File: src/rtl/pack_pkg.sv
// Header layout and FSM encoding shared by the frame packer and unpacker so
// both ends of the link decode the instruction beat identically.
package pack_pkg;

    localparam int DATAWIDTH_DEF = 512;
    localparam int LEN_W_DEF     = 16;

    localparam logic [1:0] OP_LOAD = 2'b01;
    localparam logic [1:0] OP_SAVE = 2'b10;

    // Opcode sits in the top two bits, the beat count directly below it.
    localparam int OPC_HI = DATAWIDTH_DEF - 1;
    localparam int LEN_HI = DATAWIDTH_DEF - 3;
    localparam int LEN_LO = DATAWIDTH_DEF - 2 - LEN_W_DEF;

    localparam logic [1:0] ST_IDLE = 2'd0;
    localparam logic [1:0] ST_DATA = 2'd1;
    localparam logic [1:0] ST_DROP = 2'd2;
    localparam logic [1:0] ST_DONE = 2'd3;

endpackage

File: src/rtl/unpack_if.sv
// Frame input stream, instruction outputs and forwarded data stream of the
// unpacker; the slave side is the unpacker itself.
interface unpack_if #(
    parameter int LOAD_INS_LEN = 96,
    parameter int SAVE_INS_LEN = 128,
    parameter int DATAWIDTH    = 512
);

    logic                    frame_valid;
    logic                    frame_ready;
    logic [DATAWIDTH-1:0]    frame_data;
    logic [LOAD_INS_LEN-1:0] load_ins_data;
    logic                    load_ins_valid;
    logic [SAVE_INS_LEN-1:0] save_ins_data;
    logic                    save_ins_valid;
    logic [DATAWIDTH-1:0]    data;
    logic                    data_valid;
    logic                    data_ready;
    logic                    data_last;
    logic                    done;
    logic                    error;

    modport master (
        output frame_valid, frame_data, data_ready,
        input  frame_ready, load_ins_data, load_ins_valid, save_ins_data,
               save_ins_valid, data, data_valid, data_last, done, error
    );

    modport slave (
        input  frame_valid, frame_data, data_ready,
        output frame_ready, load_ins_data, load_ins_valid, save_ins_data,
               save_ins_valid, data, data_valid, data_last, done, error
    );

endinterface

File: src/rtl/frame_out_stage.sv
// One-entry valid/ready register holding a data beat and its last flag;
// it accepts a new beat whenever it is empty or being drained this cycle.
module frame_out_stage #(
    parameter int W = 512
) (
    input  logic         clk,
    input  logic         rst,
    input  logic         in_valid,
    input  logic [W-1:0] in_data,
    input  logic         in_last,
    output logic         in_ready,
    output logic         out_valid,
    output logic [W-1:0] out_data,
    output logic         out_last,
    input  logic         out_ready
);

    assign in_ready = !out_valid || out_ready;

    always_ff @(posedge clk or posedge rst) begin
        if (rst) begin
            out_valid <= 1'b0;
            out_data  <= '0;
            out_last  <= 1'b0;
        end else if (in_valid && in_ready) begin
            out_valid <= 1'b1;
            out_data  <= in_data;
            out_last  <= in_last;
        end else if (out_valid && out_ready) begin
            out_valid <= 1'b0;
        end
    end

endmodule

File: src/rtl/unpack.sv
// Receive-side frame unpacker: decodes one instruction header per packet,
// then forwards or discards its data beats through a one-entry output stage.
module unpack
    import pack_pkg::*;
#(
    parameter int LOAD_INS_LEN = 96,
    parameter int SAVE_INS_LEN = 128,
    parameter int DATAWIDTH    = DATAWIDTH_DEF,
    parameter int LEN_W        = LEN_W_DEF
) (
    input  logic     clk,
    input  logic     rst,
    unpack_if.slave  bus
);

    logic [1:0]              state;
    logic [LEN_W-1:0]        remaining;
    logic [1:0]              opcode;
    logic [LEN_W-1:0]        len;
    logic                    frame_ready;
    logic                    accept;
    logic                    stage_in_valid;
    logic                    stage_in_ready;
    logic                    stage_in_last;
    logic                    out_valid;
    logic                    out_last;
    logic [DATAWIDTH-1:0]    out_data;
    logic                    last_handshake;
    logic [LOAD_INS_LEN-1:0] load_ins_data;
    logic                    load_ins_valid;
    logic [SAVE_INS_LEN-1:0] save_ins_data;
    logic                    save_ins_valid;
    logic                    error;

    assign opcode = bus.frame_data[DATAWIDTH-1 -: 2];
    assign len    = bus.frame_data[DATAWIDTH-3 -: LEN_W];

    // A zero remaining count in DATA means the packet is fully consumed and
    // we are only waiting for the last beat to drain downstream.
    always_comb begin
        frame_ready = 1'b0;
        case (state)
            ST_IDLE: frame_ready = 1'b1;
            ST_DROP: frame_ready = 1'b1;
            ST_DATA: frame_ready = (remaining != '0) && stage_in_ready;
            default: frame_ready = 1'b0;
        endcase
    end

    assign accept         = bus.frame_valid && frame_ready;
    assign stage_in_valid = accept && (state == ST_DATA);
    assign stage_in_last  = (remaining == LEN_W'(1));
    assign last_handshake = out_valid && bus.data_ready && out_last;

    always_ff @(posedge clk or posedge rst) begin
        if (rst) begin
            state          <= ST_IDLE;
            remaining      <= '0;
            load_ins_data  <= '0;
            load_ins_valid <= 1'b0;
            save_ins_data  <= '0;
            save_ins_valid <= 1'b0;
            error          <= 1'b0;
        end else begin
            load_ins_valid <= 1'b0;
            save_ins_valid <= 1'b0;
            error          <= 1'b0;
            case (state)
                ST_IDLE: begin
                    if (accept) begin
                        remaining <= len;
                        case (opcode)
                            OP_LOAD: begin
                                load_ins_data  <= bus.frame_data[LOAD_INS_LEN-1:0];
                                load_ins_valid <= 1'b1;
                                state          <= (len == '0) ? ST_DONE : ST_DATA;
                            end
                            OP_SAVE: begin
                                save_ins_data  <= bus.frame_data[SAVE_INS_LEN-1:0];
                                save_ins_valid <= 1'b1;
                                state          <= (len == '0) ? ST_DONE : ST_DATA;
                            end
                            default: begin
                                error <= 1'b1;
                                state <= (len == '0) ? ST_IDLE : ST_DROP;
                            end
                        endcase
                    end
                end
                ST_DATA: begin
                    if (accept) begin
                        remaining <= remaining - LEN_W'(1);
                    end
                    if (last_handshake) begin
                        state <= ST_DONE;
                    end
                end
                ST_DROP: begin
                    if (accept) begin
                        remaining <= remaining - LEN_W'(1);
                        if (remaining == LEN_W'(1)) begin
                            state <= ST_IDLE;
                        end
                    end
                end
                default: begin
                    state <= ST_IDLE;
                end
            endcase
        end
    end

    frame_out_stage #(
        .W (DATAWIDTH)
    ) u_out_stage (
        .clk       (clk),
        .rst       (rst),
        .in_valid  (stage_in_valid),
        .in_data   (bus.frame_data),
        .in_last   (stage_in_last),
        .in_ready  (stage_in_ready),
        .out_valid (out_valid),
        .out_data  (out_data),
        .out_last  (out_last),
        .out_ready (bus.data_ready)
    );

    assign bus.frame_ready    = frame_ready;
    assign bus.load_ins_data  = load_ins_data;
    assign bus.load_ins_valid = load_ins_valid;
    assign bus.save_ins_data  = save_ins_data;
    assign bus.save_ins_valid = save_ins_valid;
    assign bus.error          = error;
    assign bus.done           = (state == ST_DONE);
    assign bus.data           = out_data;
    assign bus.data_valid     = out_valid;
    assign bus.data_last      = out_last;

endmodule

File: src/flat_wrapper.sv
// flat-port wrapper written by rule: the top's interface ports become plain ports
module unpack_flat import pack_pkg::*;
#(
    parameter int LOAD_INS_LEN = 96,
    parameter int SAVE_INS_LEN = 128,
    parameter int DATAWIDTH    = DATAWIDTH_DEF,
    parameter int LEN_W        = LEN_W_DEF
)
  (clk, rst, bus_frame_valid, bus_frame_data, bus_data_ready, bus_frame_ready, bus_load_ins_data, bus_load_ins_valid, bus_save_ins_data, bus_save_ins_valid, bus_data, bus_data_valid, bus_data_last, bus_done, bus_error);
  unpack_if #(.LOAD_INS_LEN(LOAD_INS_LEN), .SAVE_INS_LEN(SAVE_INS_LEN), .DATAWIDTH(DATAWIDTH)) bus_i ();
  input  logic clk;
  input  logic rst;
  input wire logic [$bits(bus_i.frame_valid)-1:0] bus_frame_valid;
  input wire logic [$bits(bus_i.frame_data)-1:0] bus_frame_data;
  input wire logic [$bits(bus_i.data_ready)-1:0] bus_data_ready;
  output wire logic [$bits(bus_i.frame_ready)-1:0] bus_frame_ready;
  output wire logic [$bits(bus_i.load_ins_data)-1:0] bus_load_ins_data;
  output wire logic [$bits(bus_i.load_ins_valid)-1:0] bus_load_ins_valid;
  output wire logic [$bits(bus_i.save_ins_data)-1:0] bus_save_ins_data;
  output wire logic [$bits(bus_i.save_ins_valid)-1:0] bus_save_ins_valid;
  output wire logic [$bits(bus_i.data)-1:0] bus_data;
  output wire logic [$bits(bus_i.data_valid)-1:0] bus_data_valid;
  output wire logic [$bits(bus_i.data_last)-1:0] bus_data_last;
  output wire logic [$bits(bus_i.done)-1:0] bus_done;
  output wire logic [$bits(bus_i.error)-1:0] bus_error;
  assign bus_i.frame_valid = bus_frame_valid;
  assign bus_i.frame_data = bus_frame_data;
  assign bus_i.data_ready = bus_data_ready;
  assign bus_frame_ready = bus_i.frame_ready;
  assign bus_load_ins_data = bus_i.load_ins_data;
  assign bus_load_ins_valid = bus_i.load_ins_valid;
  assign bus_save_ins_data = bus_i.save_ins_data;
  assign bus_save_ins_valid = bus_i.save_ins_valid;
  assign bus_data = bus_i.data;
  assign bus_data_valid = bus_i.data_valid;
  assign bus_data_last = bus_i.data_last;
  assign bus_done = bus_i.done;
  assign bus_error = bus_i.error;
  unpack #(.LOAD_INS_LEN(LOAD_INS_LEN), .SAVE_INS_LEN(SAVE_INS_LEN), .DATAWIDTH(DATAWIDTH), .LEN_W(LEN_W)) u_core (.clk(clk), .rst(rst), .bus(bus_i));
endmodule
File: config.mk
export PLATFORM = ihp-sg13g2
export DESIGN_NAME = unpack_flat
export DESIGN_NICKNAME = d
export VERILOG_FILES = /design/src/rtl/pack_pkg.sv /design/src/rtl/unpack_if.sv /design/src/rtl/frame_out_stage.sv /design/src/rtl/unpack.sv /design/src/flat_wrapper.sv
export SDC_FILE = /design/constraint.sdc
export NUM_CORES = 1
export LEC_CHECK = 0
export ABC_CLOCK_PERIOD_IN_PS = 28700
export BUFFER_PORTS_ARGS = -buffer_cell sg13g2_buf_2
export CAP_MARGIN = 20
export CORE_AREA = 35 35 594 318
export CTS_BUF_LIST = sg13g2_buf_16
export DETAILED_ROUTE_END_ITERATION = 16
export DIE_AREA = 0 0 629 353
export PLACE_DENSITY_LB_ADDON = 0.25
export SYNTH_ARGS = -nofsm -noshare
export SYNTH_HDL_FRONTEND = slang
export SYNTH_SLANG_ARGS = --single-unit
File: constraint.sdc
create_clock -name clk -period 28.7 [get_ports clk]
set_clock_uncertainty 0.2 [all_clocks]
set_input_delay 2.87 -clock clk [delete_from_list [all_inputs] [get_ports clk]]
set_output_delay 2.87 -clock clk [all_outputs]
set_load 0.05 [all_outputs]
File: ihp-sg13g2_excerpts/config.mk
# Excerpt of ihp-sg13g2/config.mk
# A value set with ?= is a default, which the design's own settings replace.
export DONT_USE_CELLS += \
sg13g2_lgcp_1 \
sg13g2_sighold \
sg13g2_slgcp_1 \
sg13g2_dfrbp_2
export MIN_ROUTING_LAYER    ?= Metal2
export MAX_ROUTING_LAYER    ?= Metal5
File: ihp-sg13g2_excerpts/tech.lef
# Excerpt of ihp-sg13g2/lef/sg13g2_tech.lef
LAYER Metal2
  TYPE ROUTING ;
  DIRECTION VERTICAL ;
  PITCH 0.48 ;
  WIDTH 0.20 ;
END Metal2
LAYER Metal3
  TYPE ROUTING ;
  DIRECTION HORIZONTAL ;
  PITCH 0.42 ;
  WIDTH 0.20 ;
END Metal3
LAYER Metal4
  TYPE ROUTING ;
  DIRECTION VERTICAL ;
  PITCH 0.48 ;
  WIDTH 0.20 ;
END Metal4
LAYER Metal5
  TYPE ROUTING ;
  DIRECTION HORIZONTAL ;
  PITCH 0.42 ;
  WIDTH 0.20 ;
END Metal5
# Excerpt of ihp-sg13g2/lef/sg13g2_stdcell.lef
SITE CoreSite
  CLASS CORE ;
  SIZE 0.48 BY 3.78 ;
END CoreSite
File: ihp-sg13g2_excerpts/setRC.tcl
# Excerpt of ihp-sg13g2/setRC.tcl
# Resistance in kohm and capacitance in pF, per um of wire. Final timing uses extracted values instead.
set_layer_rc -layer Metal2 -resistance 2.53519E-03 -capacitance 1.69121E-04
set_layer_rc -layer Metal3 -resistance 1.54329E-03 -capacitance 1.82832E-04
set_layer_rc -layer Metal4 -resistance 6.31424E-04 -capacitance 1.66454E-04
set_layer_rc -layer Metal5 -resistance 6.84051E-04 -capacitance 8.57431E-05
set_wire_rc -signal -resistance 2.07259E-03 -capacitance 1.73072E-04
set_wire_rc -clock -resistance 2.48603E-03 -capacitance 1.44812E-04
File: ihp-sg13g2_excerpts/cells.lib
/* An excerpt, not the whole library; the values are those that the flow read. Cells: for some kinds
   of gate, the type with the most instances after synthesis of the first run. It also covers part
   of the worst setup path after synthesis of the first run. Some of that path's arcs have their
   delay table, with only the index points near the path's slews and loads. The other tables are
   samples, cut to their first index points. Everything else is left out. */
/* ihp-sg13g2/lib/sg13g2_stdcell_typ_1p20V_25C.lib */
library (sg13g2_stdcell_typ_1p20V_25C) {
  delay_model : table_lookup;
  capacitive_load_unit (1,pf);
  leakage_power_unit : "1pW";
  time_unit : "1ns";
  voltage_unit : "1V";
  input_threshold_pct_fall : 50;
  input_threshold_pct_rise : 50;
  nom_temperature : 25;
  nom_voltage : 1.2;
  output_threshold_pct_fall : 50;
  output_threshold_pct_rise : 50;
  slew_lower_threshold_pct_fall : 20;
  slew_lower_threshold_pct_rise : 20;
  slew_upper_threshold_pct_fall : 80;
  slew_upper_threshold_pct_rise : 80;
  operating_conditions (sg13g2_stdcell_typ_1p20V_25C) {
    process : 1;
    temperature : 25;
    voltage : 1.2;
  }
  lu_table_template (TIMING_DELAY_7x7ds1) {
    variable_1 : input_net_transition;
    variable_2 : total_output_net_capacitance;
  }
  power_lut_template (passive_POWER_7x1ds1) {
    variable_1 : input_transition_time;
  }
  cell (sg13g2_buf_4) {
    area : 14.5152;
    cell_leakage_power : 337.354;
    pin (X) {
      direction : "output";
      function : "A";
    }
    pin (A) {
      direction : "input";
      capacitance : 0.00370215;
    }
  }
  cell (sg13g2_dfrbpq_1) {
    area : 48.9888;
    cell_leakage_power : 510.516;
    pin (Q) {
      direction : "output";
      function : "IQ";
    }
    pin (CLK) {
      direction : "input";
      capacitance : 0.00276968;
      internal_power () {
        rise_power (passive_POWER_7x1ds1) {
          index_1 ("0.0186, 0.0966, 0.174");
          values ( \
            "0.0110468, 0.0106605, 0.0106869" \
          );
        }
      }
    }
    pin (D) {
      direction : "input";
      capacitance : 0.00141962;
    }
    pin (RESET_B) {
      direction : "input";
      capacitance : 0.00508666;
    }
    ff (IQ,IQN) {
      clear : "RESET_B'";
      clocked_on : "CLK";
      next_state : "D";
    }
  }
  cell (sg13g2_mux2_1) {
    area : 18.144;
    cell_leakage_power : 246.339;
    pin (X) {
      direction : "output";
      function : "(!S*A0)+(S*A1)";
    }
    pin (A0) {
      direction : "input";
      capacitance : 0.00278055;
    }
    pin (A1) {
      direction : "input";
      capacitance : 0.00288461;
    }
    pin (S) {
      direction : "input";
      capacitance : 0.00505031;
    }
  }
  cell (sg13g2_nand2_1) {
    area : 7.2576;
    pin (Y) {
      direction : "output";
      function : "!(A*B)";
      timing () {
        related_pin : "B";
        timing_sense : negative_unate;
        timing_type : combinational;
        cell_fall (TIMING_DELAY_7x7ds1) {
          index_1 ("0.0186, 0.0966");
          index_2 ("0.001, 0.0234, 0.039");
          values ( \
            "0.0350609, 0.128175, 0.191859", \
            "0.0596944, 0.16506, 0.229528" \
          );
        }
      }
    }
    pin (A) {
      direction : "input";
      capacitance : 0.00288593;
    }
    pin (B) {
      direction : "input";
      capacitance : 0.00297812;
    }
  }
  cell (sg13g2_nand2b_1) {
    area : 9.072;
    pin (Y) {
      direction : "output";
      function : "!(!A_N*B)";
      timing () {
        related_pin : "A_N";
        timing_sense : positive_unate;
        timing_type : combinational;
        cell_rise (TIMING_DELAY_7x7ds1) {
          index_1 ("0.0186, 0.0966");
          index_2 ("0.001, 0.0234, 0.039");
          values ( \
            "0.0520899, 0.117563, 0.161084", \
            "0.0854411, 0.151485, 0.195193" \
          );
        }
      }
    }
    pin (A_N) {
      direction : "input";
      capacitance : 0.00224218;
    }
    pin (B) {
      direction : "input";
      capacitance : 0.00302537;
    }
  }
  cell (sg13g2_o21ai_1) {
    area : 9.072;
    cell_leakage_power : 126.64;
    pin (Y) {
      direction : "output";
      function : "!((A1+A2)*B1)";
      timing () {
        related_pin : "A2";
        timing_sense : negative_unate;
        timing_type : combinational;
        cell_rise (TIMING_DELAY_7x7ds1) {
          index_1 ("0.0186, 0.0966");
          index_2 ("0.039, 0.0648, 0.108");
          values ( \
            "0.323736, 0.501108, 0.797254", \
            "0.359716, 0.537206, 0.834034" \
          );
        }
      }
    }
    pin (A1) {
      direction : "input";
      capacitance : 0.00337155;
    }
    pin (A2) {
      direction : "input";
      capacitance : 0.0033406;
    }
    pin (B1) {
      direction : "input";
      capacitance : 0.00320963;
    }
  }
}
Yosys cells after proc, flatten, opt, wreduce, memory -nomap -nowiden --
Cells that the tools add are included.
Word-level totals: register bits after elaboration 759, input port bits 516, output and inout port bits 743, logic and storage cells 65
Cells by class: $add $sub $neg 1, eq/ne operators 11, muxes and demuxes 23, reduce and logical (&&, ||, !) cells 20
Operator list (count):
- 16-bit 2-to-1 mux | 2
- 16-bit one-hot mux with 2 select lines | 1
- 16-bit by 1-bit equality test with 1-bit output, second input constant | 1
- 16-bit logical NOT | 1
- 16-bit nonzero test | 1
- 16-bit by 1-bit subtractor with 16-bit output, second input constant | 1
- 2-bit 2-to-1 mux | 7
- 1-bit 2-to-1 mux | 11
- 3-bit AND reduction | 3
- 2-bit by 1-bit != test with 1-bit output, second input constant | 4
- 2-bit equality test, second input constant | 3
- 1-bit logical AND | 6
- 2-bit one-hot mux with 3 select lines | 1
- 2-bit OR reduction | 3
- 2-bit by 1-bit equality test with 1-bit output, second input constant | 2
- 4-bit AND reduction | 1
- 2-bit nonzero test | 2
- 2-bit logical NOT | 1
- 2-bit != test, second input constant | 1
- 1-bit one-hot mux with 2 select lines | 1
- 1-bit logical NOT | 1
- 1-bit logical OR | 1

Depth between registers and ports, before layout --
Gate-level depths: netlist of the first run.
depth in word-level cells 8, depth in mapped cells 11, mapped depth without buffers 5

Modules after synthesis --
A second synthesis of the first run with hierarchy kept.
Second synthesis, totals: cell total of the unflattened synthesis 1731, area total of the unflattened synthesis 54816.2 um^2
Modules (own cells, without submodules):
- frame_out_stage | area an instance 37026.5 um^2, cells each 1088, times used 1, sequential area each 25180.2 um^2
- unpack | area an instance 17789.8 um^2, cells each 643, times used 1, sequential area each 12002.3 um^2

Worst setup path before layout of the first run --
OpenSTA, ideal clock, no wires.
path type in2out, from input bus_data_ready, to output bus_frame_ready, stages 3, data required time 25.630 ns, setup slack 22.165 ns, path buffers 0, arrival time 3.465 ns, path through nand2b_1 nand2_1 o21ai_1
Between the ends: cells in the longest elaborated chain, start to end 3
Ends and longest elaborated chain:
- from (decl) | RTL line flat_wrapper.sv:15 | input wire logic [$bits(bus_i.data_ready)-1:0] bus_data_ready;
- 1-bit logical OR | RTL line frame_out_stage.sv:18 | assign in_ready = !out_valid || out_ready;
- 1-bit logical AND | RTL line unpack.sv:45 | ST_DATA: frame_ready = (remaining != '0) && stage_in_ready;
- 1-bit one-hot mux with 2 select lines | RTL line unpack.sv:42 | case (state)
- to (decl) | RTL line flat_wrapper.sv:16 | output wire logic [$bits(bus_i.frame_ready)-1:0] bus_frame_ready;
Every way passes these cells.

Worst setup path after layout of the first run --
Ends and elaborated chain as after synthesis.

The excerpt's cells in the synthesized netlist of the first run --
Cells by type:
- dfrbpq_1 | count 759, area 37182.5 um^2
- mux2_1 | count 738, area 13390.3 um^2
- buf_4 | count 29, area 420.9 um^2
- o21ai_1 | count 22, area 199.6 um^2
- nand2_1 | count 15, area 108.9 um^2
- nand2b_1 | count 5, area 45.4 um^2
- types not in the excerpt (27) | count 177, area 2988.1 um^2
- all cells | count 1745, area 54335.6 um^2

Worst setup path after synthesis of the first run, arc by arc --
OpenSTA, ideal clock, no wires.
Start of the path: path type in2out, arrival at the input port 2.8700 ns
Arcs:
- nand2b_1 | timing arc A_N->Y, transitions rise->rise, input transition 0.0000 ns, fanout 4, load 0.0117 pF, cell delay 0.0754 ns, output arrival 2.9454 ns
- nand2_1 | timing arc B->Y, transitions rise->fall, input transition 0.0896 ns, fanout 1, load 0.0032 pF, cell delay 0.0675 ns, output arrival 3.0129 ns
- o21ai_1 | timing arc A2->Y, transitions fall->rise, input transition 0.0402 ns, fanout 3, load 0.0563 pF, cell delay 0.4526 ns, output arrival 3.4654 ns
End of the path: arrival time 3.4654 ns, data required time 25.6300 ns, setup slack 22.1646 ns

==> key figures, run 1 <==
Power and ir drop
  – Leakage: around 6000 nW
  – P_sw: 0.00169 W
  – Overall power: 0.00490 W
  – Switch share: 0.344
  – Total power divided by cell area: roughly 70 mW/mm2
  – Reg power frac: 0.471
  – Combinational power share: 0.347
  – Clock power frac: 0.181
  – Internal cell power: about 0.0032 W
  – Worst VDD drop: 0.000913 V

Global route
  – GRT Overall Usage: 0.101
  – Initial antenna violation count: 28
  – Global-route wire length before repair: between 200000 and 250000 um
  – Number of global-route vias before repair: approximately 23k
  – GRT overflow: 0
  – Largest net degree at the start of global routing: 17

Drt
  – Via density: 6.23
  – 1st-pass router iterations: 4
  – DRC viols: 0
  – Drt total wl: about 180000 um
  – Drt wl/cell: between 50 and 60 um
  – Vias: a little over 20k
  – Detail Route Antenna Nets: 0
  – Number of DRC markers in iteration 0: 1081

Final layout
  – P&R area growth vs syn: 29.3%
  – Final Util: 0.450
  – Share of cells above drive strength 1: 0.424
  – Commonest non-fill, non-tap cell in the layout: buf_2
  – Register area: approximately 0.037 mm2
  – Final nets: ~3.8k
  – Final Instance Area: ~0.070 mm2
  – Filler instances: 8750
  – Leading cell types in the layout, fill and taps excluded: 1258 x buf_2, 759 x dfrbpq_1, 738 x mux2_1, 249 x buf_1, 113 x buf_16
  – Multi-input logic area: approximately 0.015 mm2

STA
  – Hold Fails Final Rpt: 0
  – Setup ws final: around 22 ns
  – Min cycle time layout: ~6.6 ns
  – Max-slew violations: 0
  – Setup TNS: 0 ns
  – Tcrit/Tclk final: 0.230
  – Least-Margin Pin Slew: approximately 0.53 ns
  – Maximum clock frequency: 151 MHz
  – RSZ-0062 raised after global routing: no
  – Setup violators final: 0
  – Max-fanout violation count: 1
  – Slew Limit Headroom: 0.790

Floorplanning
  – I/O pin total: between 1k and 1.5k
  – N_taps: 0
  – Die area: between 0.2 and 0.25 mm2
  – Initial core utilization: 0.348
  – Die height: 353 um
  – Core Area: 0.156 mm2
  – Row cnt: 74
  – DIE WIDTH: approximately 630 um

CTS
  – Clock Latency Late Sink: 0.35 ns
  – Longest Clk Path Bufs: 3
  – H-Tree Depth: 4
  – Post-CTS Setup Bufs: 0
  – # hold bufs at CTS: 0
  – Clock Sinks: between 700 and 800
  – Clock transition at path regs: about 0.020 ns
  – PostCTS Resize Cnt: 0
  – CTS buffer count: approximately 110
  – Clock tree from TritonCTS: done
  – Root buffer cell: buf_16

Place
  – Hpwl dp: approximately 160000 um
  – PortBufs: around 1.3k
  – DP Worst Slack: between 20 and 25 ns
  – Placer congestion estimate: 0.634
  – DP Area: 0.0651 mm2

Worst setup path
  – FF-to-FF path depth: 13
  – Worst reg2reg startpoint: u_core.state[1]
  – Crit start category: input port
  – R2r setup slk: between 20 and 30 ns
  – Setup CP Type: in2out
  – Setup crit start: bus_data_ready
  – Slowest stage delay, CP: 0.22 ns
  – Worst path cell trace: buf_2 -> nand2b_1 -> nand2_1 -> o21ai_1 -> buf_2
  – Critical path destination: bus_frame_ready
  – Reg-to-reg critical path endpoint: u_core.u_out_stage.out_data[284]
  – CP required: between 20 and 30 ns
  – Slowest CP cell: buf_2
  – CP most frequent cell: buf_2
  – WP data arrival: approximately 3.5 ns
  – Critical Path Fanout Max: 4
  – Critical Path End Type: output pin

Synth
  – Seq/Total Area, Yosys: 0.684
  – #FFs+latches synth: 759
  – Net count of the mapped netlist: about 2.3k
  – Ranking of synthesized cells by area: dfrbpq_1 68%, mux2_1 25%, buf_16 2.3%, buf_8 0.91%, buf_4 0.77%
  – Synth cell types: 33
  – Yosys warnings: 1
  – Top FF cell, synth: dfrbpq_1
  – Syn Area/Cell: 31.1 um2
  – Top-area cell type share of the netlist area: 0.684
  – Area leader, netlist: dfrbpq_1
  – Synth Instances: 1745
  – Mapped Area: about 0.054 mm2

Hold path
  – Worst hold stages: 1
  – Worst hold-check path type: reg2reg

Outcome
  – Failing checks: max-fanout violations
  – Status: finished, violations left

Job
  – Max_cap viols: 0
## power groups by stage
stage               Sequential (W)  Clock, W  Combinational [W]
finish                     0.00231  0.000889            0.00170
global placement           0.00230         0            0.00172
floorplan                  0.00314         0           0.000303
CTS                        0.00231  0.000891            0.00172
detailed placement         0.00232         0            0.00172
global route               0.00235  0.000927            0.00177
## through the flow
stage / hold WS, ns / std cells
detailed placement: 0.109 / 3142
finish: 0.112 / 3257
global placement: 0.0962 / 3142
global route: 0.122 / 3256
CTS: 0.116 / 3256
floorplan: 0.0788 / 1745
## flip-flops by register name (all words and copies together) (netlist names)
| name | cells |
|---|---|
| u_core.state | 2 |
| u_core.u_out_stage.out_valid | 1 |
| u_core.bus.save_ins_valid | 1 |
| u_core.u_out_stage.out_last | 1 |
| u_core.bus.load_ins_data | 96 |
| u_core.u_out_stage.out_data | 512 |
| u_core.bus.load_ins_valid | 1 |
| u_core.remaining | 16 |
| u_core.bus.save_ins_data | 128 |
| u_core.bus.error | 1 |
## logic make-up after synthesis
kind of cell,share of synthesized area
muxes,0.246
AOI/OAI and AO/OA,0.00958
xor gates and xnor gates,0.000534
and+or+nand+nor,0.0136
DFF,0.684
buffers and inverters,0.0455
## worst max-delay path, delay by kind of cell
kind / cells / cell delay [ns]
AO/OA/AOI/OAI: 1 / 0.20
AND/OR/NAND/NOR: 2 / 0.19
buffers and inverters: 2 / 0.28
## routing by layer
metal / part of all wire / GRT usage / wire (um) / vias to the layer above
Metal1: - / - / - / 9831
Metal5: 0.0069 / 0.00255 / 1260 / -
Metal2: 0.54 / 0.245 / 98800 / 10200
Metal4: 0.015 / 0.00252 / 2720 / 38
Metal3: 0.44 / 0.162 / 79400 / 277
## worst min-delay path by stage
stage,start,endpoint,slack (ns)
2_1_floorplan,u_core.remaining[15],u_core.remaining[15],0.08
5_1_grt,u_core.bus.load_ins_data[30],u_core.bus.load_ins_data[30],0.12
3_3_place_gp,u_core.remaining[15],u_core.remaining[15],0.1
4_1_cts,u_core.u_out_stage.out_data[67],u_core.u_out_stage.out_data[67],0.12
3_5_place_dp,u_core.u_out_stage.out_data[67],u_core.u_out_stage.out_data[67],0.11
6_report,u_core.u_out_stage.out_data[67],u_core.u_out_stage.out_data[67],0.11
## Yosys cell counts (2+ instances only)
master / number
nor2_1: 10
buf_4: 29
buf_1: 15
mux2_1: 738
o21ai_1: 22
nor3_1: 5
inv_1: 11
a21o_1: 5
xor2_1: 2
dfrbpq_1: 759
or4_1: 4
nand2b_1: 5
and4_1: 2
or2_1: 2
buf_2: 18
a22oi_1: 6
nand3_1: 6
a21oi_1: 18
nor4_2: 5
nor4_1: 5
nand2_1: 15
buf_8: 21
buf_16: 27
nand4_1: 4
and2_1: 3
## area by class of cell
type / count / share of cell area
diodes: 1 / 0.0000775
clock buffers: 113 / 0.0729
clock inverters: 1 / 0.0000775
inverters: 11 / 0.000852
multi-input cells: 865 / 0.209
flip-flops and latches: 759 / 0.529
repair buffers: 1507 / 0.188
No activity file was read; power rests on OpenSTA's default activity.
==> run 2, diff against run 1 <==
Settings changed: ABC_CLOCK_PERIOD_IN_PS 28700 to 5300.
Clock period 28.7 ns to 5.3 ns, I/O delays scaled along.
==> key figures, run 2 (synthesized netlist as in run 1, its figures left out) <==
Floorplanning
  – Row cnt: 74 (unchanged)
  – Core Area: 0.156 mm2 (unchanged)
  – N_taps: 0 (unchanged)
  – Die height: 353 um (unchanged)
  – Initial core utilization: 0.348 (unchanged)
  – Die area: 0.222 mm2 (unchanged)
  – I/O pin total: 1259 (unchanged)
  – DIE WIDTH: 629 um (unchanged)

Drt
  – Drt total wl: 180000 um (-1.0%)
  – Number of DRC markers in iteration 0: 1126 (+4.2%)
  – Metal4 wire len: 2140 um (-21%)
  – Detail Route Antenna Nets: 0 (unchanged)
  – DRC viols: 0 (unchanged)
  – Vias: 20.3k (+0.034%)
  – WL Metal3: 81000 um (+2.0%)
  – Via density: 6.23 (-0.12%)
  – 1st-pass router iterations: 4 (unchanged)
  – Drt wl/cell: 55.3 um (-1.2%)
  – DRT Metal2 WL: 95600 um (-3.2%)

Power and ir drop
  – Clock power frac: 0.181 (about the same)
  – Overall power: 0.0266 W (+440%)
  – Total power divided by cell area: 378 mW/mm2 (+440%)
  – P_sw: 0.00919 W (+440%)
  – Leakage: 5960 nW (about the same)
  – Reg power frac: 0.471 (about the same)
  – Combinational power share: 0.348 (about the same)
  – Internal cell power: 0.0174 W (+440%)
  – Worst VDD drop: 0.00491 V (+440%)
  – Switch share: 0.346 (+0.00158)

Outcome
  – Status: finished, violations left
  – Failing checks: max-fanout violations

CTS
  – Clock Sinks: 759 (unchanged)
  – Clock tree from TritonCTS: done
  – # hold bufs at CTS: 0 (unchanged)
  – H-Tree Depth: 4 (unchanged)
  – Clock transition at path regs: 0.02 ns (about the same)
  – PostCTS Resize Cnt: 0 (unchanged)
  – CTS buffer count: 112 (unchanged)
  – Root buffer cell: buf_16
  – Post-CTS Setup Bufs: 0 (unchanged)
  – Longest Clk Path Bufs: 3 (unchanged)
  – Clock Latency Late Sink: 0.35 ns (about the same)

Final layout
  – Filler instances: 8703 (-0.54%)
  – Commonest non-fill, non-tap cell in the layout: buf_2
  – Top reg by flops: u_core.u_out_stage.out_data
  – Max reg flops: 512 (unchanged)
  – Leading cell types in the layout, fill and taps excluded: 1262 x buf_2, 759 x dfrbpq_1, 738 x mux2_1, 251 x buf_1, 113 x buf_16
  – Largest registers: u_core.u_out_stage.out_data: 512 flops, u_core.bus.save_ins_data: 128 flops, u_core.bus.load_ins_data: 96 flops
  – P&R area growth vs syn: 29.4% (about the same)
  – Diodes inserted: 0 (-1)
  – Final nets: 3778 (+0.16%)
  – Share of cells above drive strength 1: 0.424 (+0.000754)

Global route
  – Initial antenna violation count: 4 (-86%)
  – GRT overflow: 0 (unchanged)
  – GRT Overall Usage: 0.0999 (-0.00126)
  – Global-route wire length before repair: 237000 um (-1.0%)
  – Number of global-route vias before repair: 22.9k (+0.53%)
  – Largest net degree at the start of global routing: 17 (unchanged)

Worst setup path
  – Top delay family on crit path: buffers and inverters
  – Worst path cell trace: nor4_2 -> and4_1 -> nor2_2 -> and2_1 -> buf_2 -> buf_1 -> buf_1 -> buf_1 -> buf_1 -> mux2_1
  – Slowest stage delay, CP: 0.34 ns (+0.12 ns)
  – Slowest CP cell: nor4_2
  – WP data arrival: 2.74 ns (-0.80 ns)
  – Bufs and invs on worst path: 5 (+3)
  – CP required: 5.33 ns (-20.30 ns)
  – Crit start category: flop
  – Critical Path End Type: flop
  – CP most frequent cell: buf_1
  – Setup CP Type: reg2reg
  – Critical Path Fanout Max: 8 (+4)

STA
  – RSZ-0062 raised after global routing: no
  – Least-Margin Pin Slew: 0.771 ns (+0.244 ns)
  – Max-slew violations: 0 (unchanged)
  – Setup TNS: 0 ns (unchanged)
  – Hold slack: 0.114 ns (+0.00139 ns)
  – Slew Limit Headroom: 0.693 (-0.0973)
  – Maximum clock frequency: approximately 370 MHz
  – Setup violators final: 0 (unchanged)
  – Tcrit/Tclk final: 0.510
  – Min cycle time layout: around 2.7 ns
  – Hold Fails Final Rpt: 0 (unchanged)
  – Max-fanout violation count: 1 (unchanged)

Hold path
  – Worst hold-check path type: reg2reg

Place
  – PortBufs: 1258 (unchanged)
  – Placer congestion estimate: 0.634 (-0.14%)
  – Hpwl dp: 155000 um (-1.7%)

Job
  – Max_cap viols: 0 (unchanged)
[run 2: cell types whose count changed in the layout (fill, tap and decap cells not counted)]
cell       previous run  this run
buf_1               249       251
inv_4                 0         1
antennanp             1         0
inv_1                12        11
buf_2              1258      1262
[run 2: metal layers]
layer	vias to the layer above	track usage	share of wire
Metal2	10200	0.234	0.53
Metal3	260	0.166	0.45
Metal1	9856	-	-
Metal5	-	0.00288	0.0083
Metal4	44	0.00259	0.012
[run 2: stage by stage]
stage / util / instances / area [um2] / setup WS (ns)
floorplan: - / 1745 / 54300 / 1.13
global placement: 0.417 / 3148 / 65200 / 2.32
detailed placement: 0.417 / 3148 / 65200 / 2.22
CTS: 0.450 / 3262 / 70300 / 2.60
global route: 0.450 / 3262 / 70300 / 2.41
finish: 0.450 / 3262 / 70300 / 2.60
[run 2: area by class of cell]
type                            instances  area [um2]  area share
Timing Repair Buffer                 1513       13300       0.189
Sequential cell                       759       37200       0.529
Inverter                               11        65.3    0.000929
Clock buffer                          113        5130      0.0729
Clock inverter                          1        5.44   0.0000774
Multi-Input combinational cell        865       14700       0.209
[run 2: path summary, 6_finish.rpt]
path                                         startpoint  depth (start not counted)  slack, ns                          endpoint
setup / recovery                    u_core.remaining[1]                         10       2.60  u_core.u_out_stage.out_data[246]
hold / removal             u_core.bus.load_ins_data[75]                          1       0.11      u_core.bus.load_ins_data[75]
setup reg to reg                    u_core.remaining[1]                         10       2.60  u_core.u_out_stage.out_data[246]
hold reg to reg            u_core.bus.load_ins_data[75]                          1       0.11      u_core.bus.load_ins_data[75]
max in group asynchronous                           rst                          8       3.09  u_core.u_out_stage.out_data[225]
min in group asynchronous                           rst                          3       0.41   u_core.u_out_stage.out_data[44]
[run 2: power by group through the flow]
stage	sequential (W)	clock [W]	combinational (W)
after floorplan	0.0167	0	0.00164
after global placement	0.0125	0	0.00931
after detailed placement	0.0125	0	0.00934
after CTS	0.0125	0.00483	0.00934
after global routing	0.0127	0.00503	0.00961
final	0.0125	0.00480	0.00925
[run 2: worst reg2reg max path: stages, from the launching register on]
cell      delay [ns]
dfrbpq_1        0.24
nor4_2          0.34
and4_1          0.27
nor2_2          0.06
and2_1          0.22
buf_2           0.20
buf_1           0.21
buf_1           0.23
buf_1           0.22
buf_1           0.23
mux2_1          0.18
==> run 3, diff against run 2 <==
Settings changed: ABC_AREA from default to 1, ABC_CLOCK_PERIOD_IN_PS 5300 to 2800, CORE_AREA 35 35 594 318 to 35 35 625 334, DIE_AREA 0 0 629 353 to 0 0 660 369.
Clock period 5.3 ns to 2.8 ns, I/O delays scaled along.
==> key figures, run 3 <==
Outcome
  – Status: finished, violations left
  – Failing checks: max-fanout violations

Floorplanning
  – DIE WIDTH: 660 um (+4.9%)
  – N_taps: 0 (unchanged)
  – Die area: 0.244 mm2 (+9.7%)
  – Die height: 369 um (+4.5%)
  – Row cnt: 78 (+5.4%)
  – Core Area: 0.174 mm2 (+11%)
  – Initial core utilization: 0.348 (about the same)
  – I/O pin total: 1259 (unchanged)

STA
  – Setup violators final: 0 (unchanged)
  – Max-slew violations: 0 (unchanged)
  – Setup TNS: 0 ns (unchanged)
  – RSZ-0062 raised after global routing: no
  – Slew Limit Headroom: 0.813 (+0.120)
  – Min cycle time layout: 2.42 ns (-0.288 ns)
  – Maximum clock frequency: 414 MHz (+12%)
  – Tcrit/Tclk final: 0.863 (+0.353)
  – Least-Margin Pin Slew: 0.469 ns (-0.302 ns)
  – Max-fanout violation count: 1 (unchanged)
  – Hold Fails Final Rpt: 0 (unchanged)

Hold path
  – Worst hold stages: 2 (+1)
  – Worst Hold End: u_core.u_out_stage.out_data[183]
  – Worst hold-check path type: reg2reg
  – HP Start: u_core.u_out_stage.out_data[183]

CTS
  – Clock Sinks: 759 (unchanged)
  – H-Tree Depth: 4 (unchanged)
  – Clock Latency Late Sink: 0.35 ns (about the same)
  – Clock transition at path regs: 0.03 ns (about the same)
  – PostCTS Resize Cnt: 0 (unchanged)
  – Clock tree from TritonCTS: done
  – Longest Clk Path Bufs: 3 (unchanged)
  – CTS buffer count: 112 (unchanged)
  – Root buffer cell: buf_16

Worst setup path
  – CP required: 2.84 ns (-2.49 ns)
  – Worst reg2reg startpoint: u_core.remaining[8]
  – Setup CP Type: reg2reg
  – Critical Path Fanout Max: 8 (unchanged)
  – Crit start category: flop
  – FF-to-FF path depth: 13 (+3)
  – Reg-to-reg critical path endpoint: u_core.u_out_stage.out_data[408]
  – Critical Path End Type: flop
  – R2r setup slk: 0.38 ns (-2.21 ns)
  – WP data arrival: 2.46 ns (-0.28 ns)

Drt
  – DRC viols: 0 (unchanged)
  – 1st-pass router iterations: 5 (+1)
  – Number of DRC markers in iteration 0: 2883 (+160%)
  – Vias: 34.2k (+68%)
  – Drt wl/cell: 44.5 um (-20%)
  – Drt total wl: 242000 um (+34%)
  – Via density: 6.27 (+0.73%)
  – Detail Route Antenna Nets: 0 (unchanged)

Synth
  – Ranking of synthesized cells by area: dfrbpq_1 61%, nand2_1 15%, nand4_1 9.3%, o21ai_1 3.2%, buf_16 3.1%
  – Top-area cell type share of the netlist area: 0.615 (-0.0698)
  – Synth Instances: 3271 (+87%)
  – Area leader, netlist: dfrbpq_1
  – Yosys warnings: 1 (unchanged)
  – Synth cell types: 26 (-21%)
  – Seq/Total Area, Yosys: 0.615 (-0.0698)
  – #FFs+latches synth: 759 (unchanged)
  – Mapped Area: 0.0605 mm2 (+11%)
  – Net count of the mapped netlist: 3787 (+67%)
  – Count leader, synth: nand2_1
  – Syn Area/Cell: 18.5 um2 (-41%)
  – Top FF cell, synth: dfrbpq_1
  – Commonest cells post-synth: 1225 x nand2_1, 759 x dfrbpq_1, 516 x nand4_1

Power and ir drop
  – Leakage: 6220 nW (+4.4%)
  – Worst VDD drop: 0.0261 V (+430%)
  – Total power divided by cell area: 608 mW/mm2 (+61%)
  – Overall power: 0.0519 W (+96%)

Final layout
  – Multi-input logic area: 0.0182 mm2 (+24%)
  – Max reg flops: 512 (unchanged)
  – Final Util: 0.491 (+0.0411)
  – Register area: 0.0372 mm2 (unchanged)
  – Commonest non-fill, non-tap cell in the layout: buf_2
  – P&R area growth vs syn: 41.2%
  – Top reg by flops: u_core.u_out_stage.out_data
  – Filler instances: 9851 (+13%)
  – Cell Count, Final, Fillers Out: 5451 (+67%)
  – Share of cells above drive strength 1: 0.270 (-0.155)
  – Leading cell types in the layout, fill and taps excluded: 1288 x buf_2, 1225 x nand2_1, 759 x dfrbpq_1, 532 x buf_1, 516 x nand4_1
  – Largest registers: u_core.u_out_stage.out_data: 512 flops, u_core.bus.save_ins_data: 128 flops, u_core.bus.load_ins_data: 96 flops
  – Final nets: 5966 (+58%)

Place
  – Cell count after placement: 4822 (+53%)
  – PortBufs: 1258 (unchanged)
  – Hpwl dp: 203000 um (+31%)
  – Placer congestion estimate: 0.621 (-2.0%)

Global route
  – Number of global-route vias before repair: 33.6k (+47%)
  – Initial antenna violation count: 9 (+5)
  – GRT overflow: 0 (unchanged)
  – Largest net degree at the start of global routing: 17 (unchanged)
  – Global-route wire length before repair: 323000 um (+36%)
  – GRT Overall Usage: 0.122 (+0.0224)

Job
  – Max_cap viols: 0 (unchanged)
-- run 3: changes by cell type after synthesis, moves of 99 or more --
cell	change
o21ai_1	+192
buf_1	+99
nand4_1	+512
mux2_1	-706
inv_1	+111
nand2_1	+1210
-- run 3: metal layers --
layer   routed length [um]  vias up  part of all wire  GRT usage
Metal1                   -    16000                 -          -
Metal2              123000    16700              0.51      0.300
Metal3              104000     1485              0.43      0.191
Metal4               13900       34             0.057    0.00759
Metal5                 542        -            0.0022   0.000825
-- run 3: stage by stage --
stage          worst slack [ns]  hold WS, ns  area (um2)
6_report                  0.383       0.0836       85400
5_1_grt                   0.235       0.0212       85400
4_1_cts                   0.393       0.0537       85400
3_5_place_dp              0.406       0.0772       71900
3_3_place_gp              0.513       0.0751       71900
2_1_floorplan             0.469       0.0780       60500
-- run 3: cells by family after synthesis --
logic type	share of synthesized area
AND/OR/NAND/NOR	0.254
flip-flops	0.615
XOR/XNOR	0.000240
AO/OA/AOI/OAI	0.0362
multiplexers	0.00960
buffers and inverters	0.0853
-- run 3: where the power goes --
part	switching, W	internal (W)	total, W
clock	0.00336	0.00586	0.00923
combinational	0.0141	0.00504	0.0192
sequential	0.00203	0.0215	0.0235
total	0.0195	0.0324	0.0519
-- run 3: final cells by class --
type	instances	share of cell area
Clock buffer	113	0.0600
Inverter	124	0.00814
Clock inverter	1	0.0000637
Sequential cell	759	0.435
Timing Repair Buffer	2351	0.284
Multi-Input combinational cell	2102	0.213
Antenna cell	1	0.0000637
-- run 3: worst max path at each step --
stage | from | endpoint | slack, ns | depth (start not counted)
after floorplan | rst | u_core.bus.error | 0.47 | 1
after global placement | u_core.remaining[2] | u_core.u_out_stage.out_data[167] | 0.51 | 14
after detailed placement | u_core.remaining[8] | u_core.u_out_stage.out_data[31] | 0.41 | 14
after CTS | u_core.remaining[8] | u_core.u_out_stage.out_data[408] | 0.39 | 13
after global routing | u_core.remaining[8] | u_core.u_out_stage.out_data[159] | 0.24 | 14
final | u_core.remaining[8] | u_core.u_out_stage.out_data[408] | 0.38 | 13
-- run 3: critical path, cell delays in order, from the launching register on --
cell           delay (ns)
dfrbpq_1             0.20
nor2_2               0.11
nand2_2              0.09
nor2_1               0.10
nand4_1              0.18
nand2_2              0.07
nand2_2              0.21
buf_2                0.22
buf_1                0.13
buf_1                0.16
buf_1                0.16
nand4_1              0.06
dlygate4sd3_1        0.37
nand2_1              0.05
-- run 3: what timing repair did --
item / 4_1_cts / 5_1_grt
setup buffers: 0 / 0
endpoints found under the hold margin: 741 / 0
setup endpoints to repair: 0 / 0
hold buffers: 514 / 0
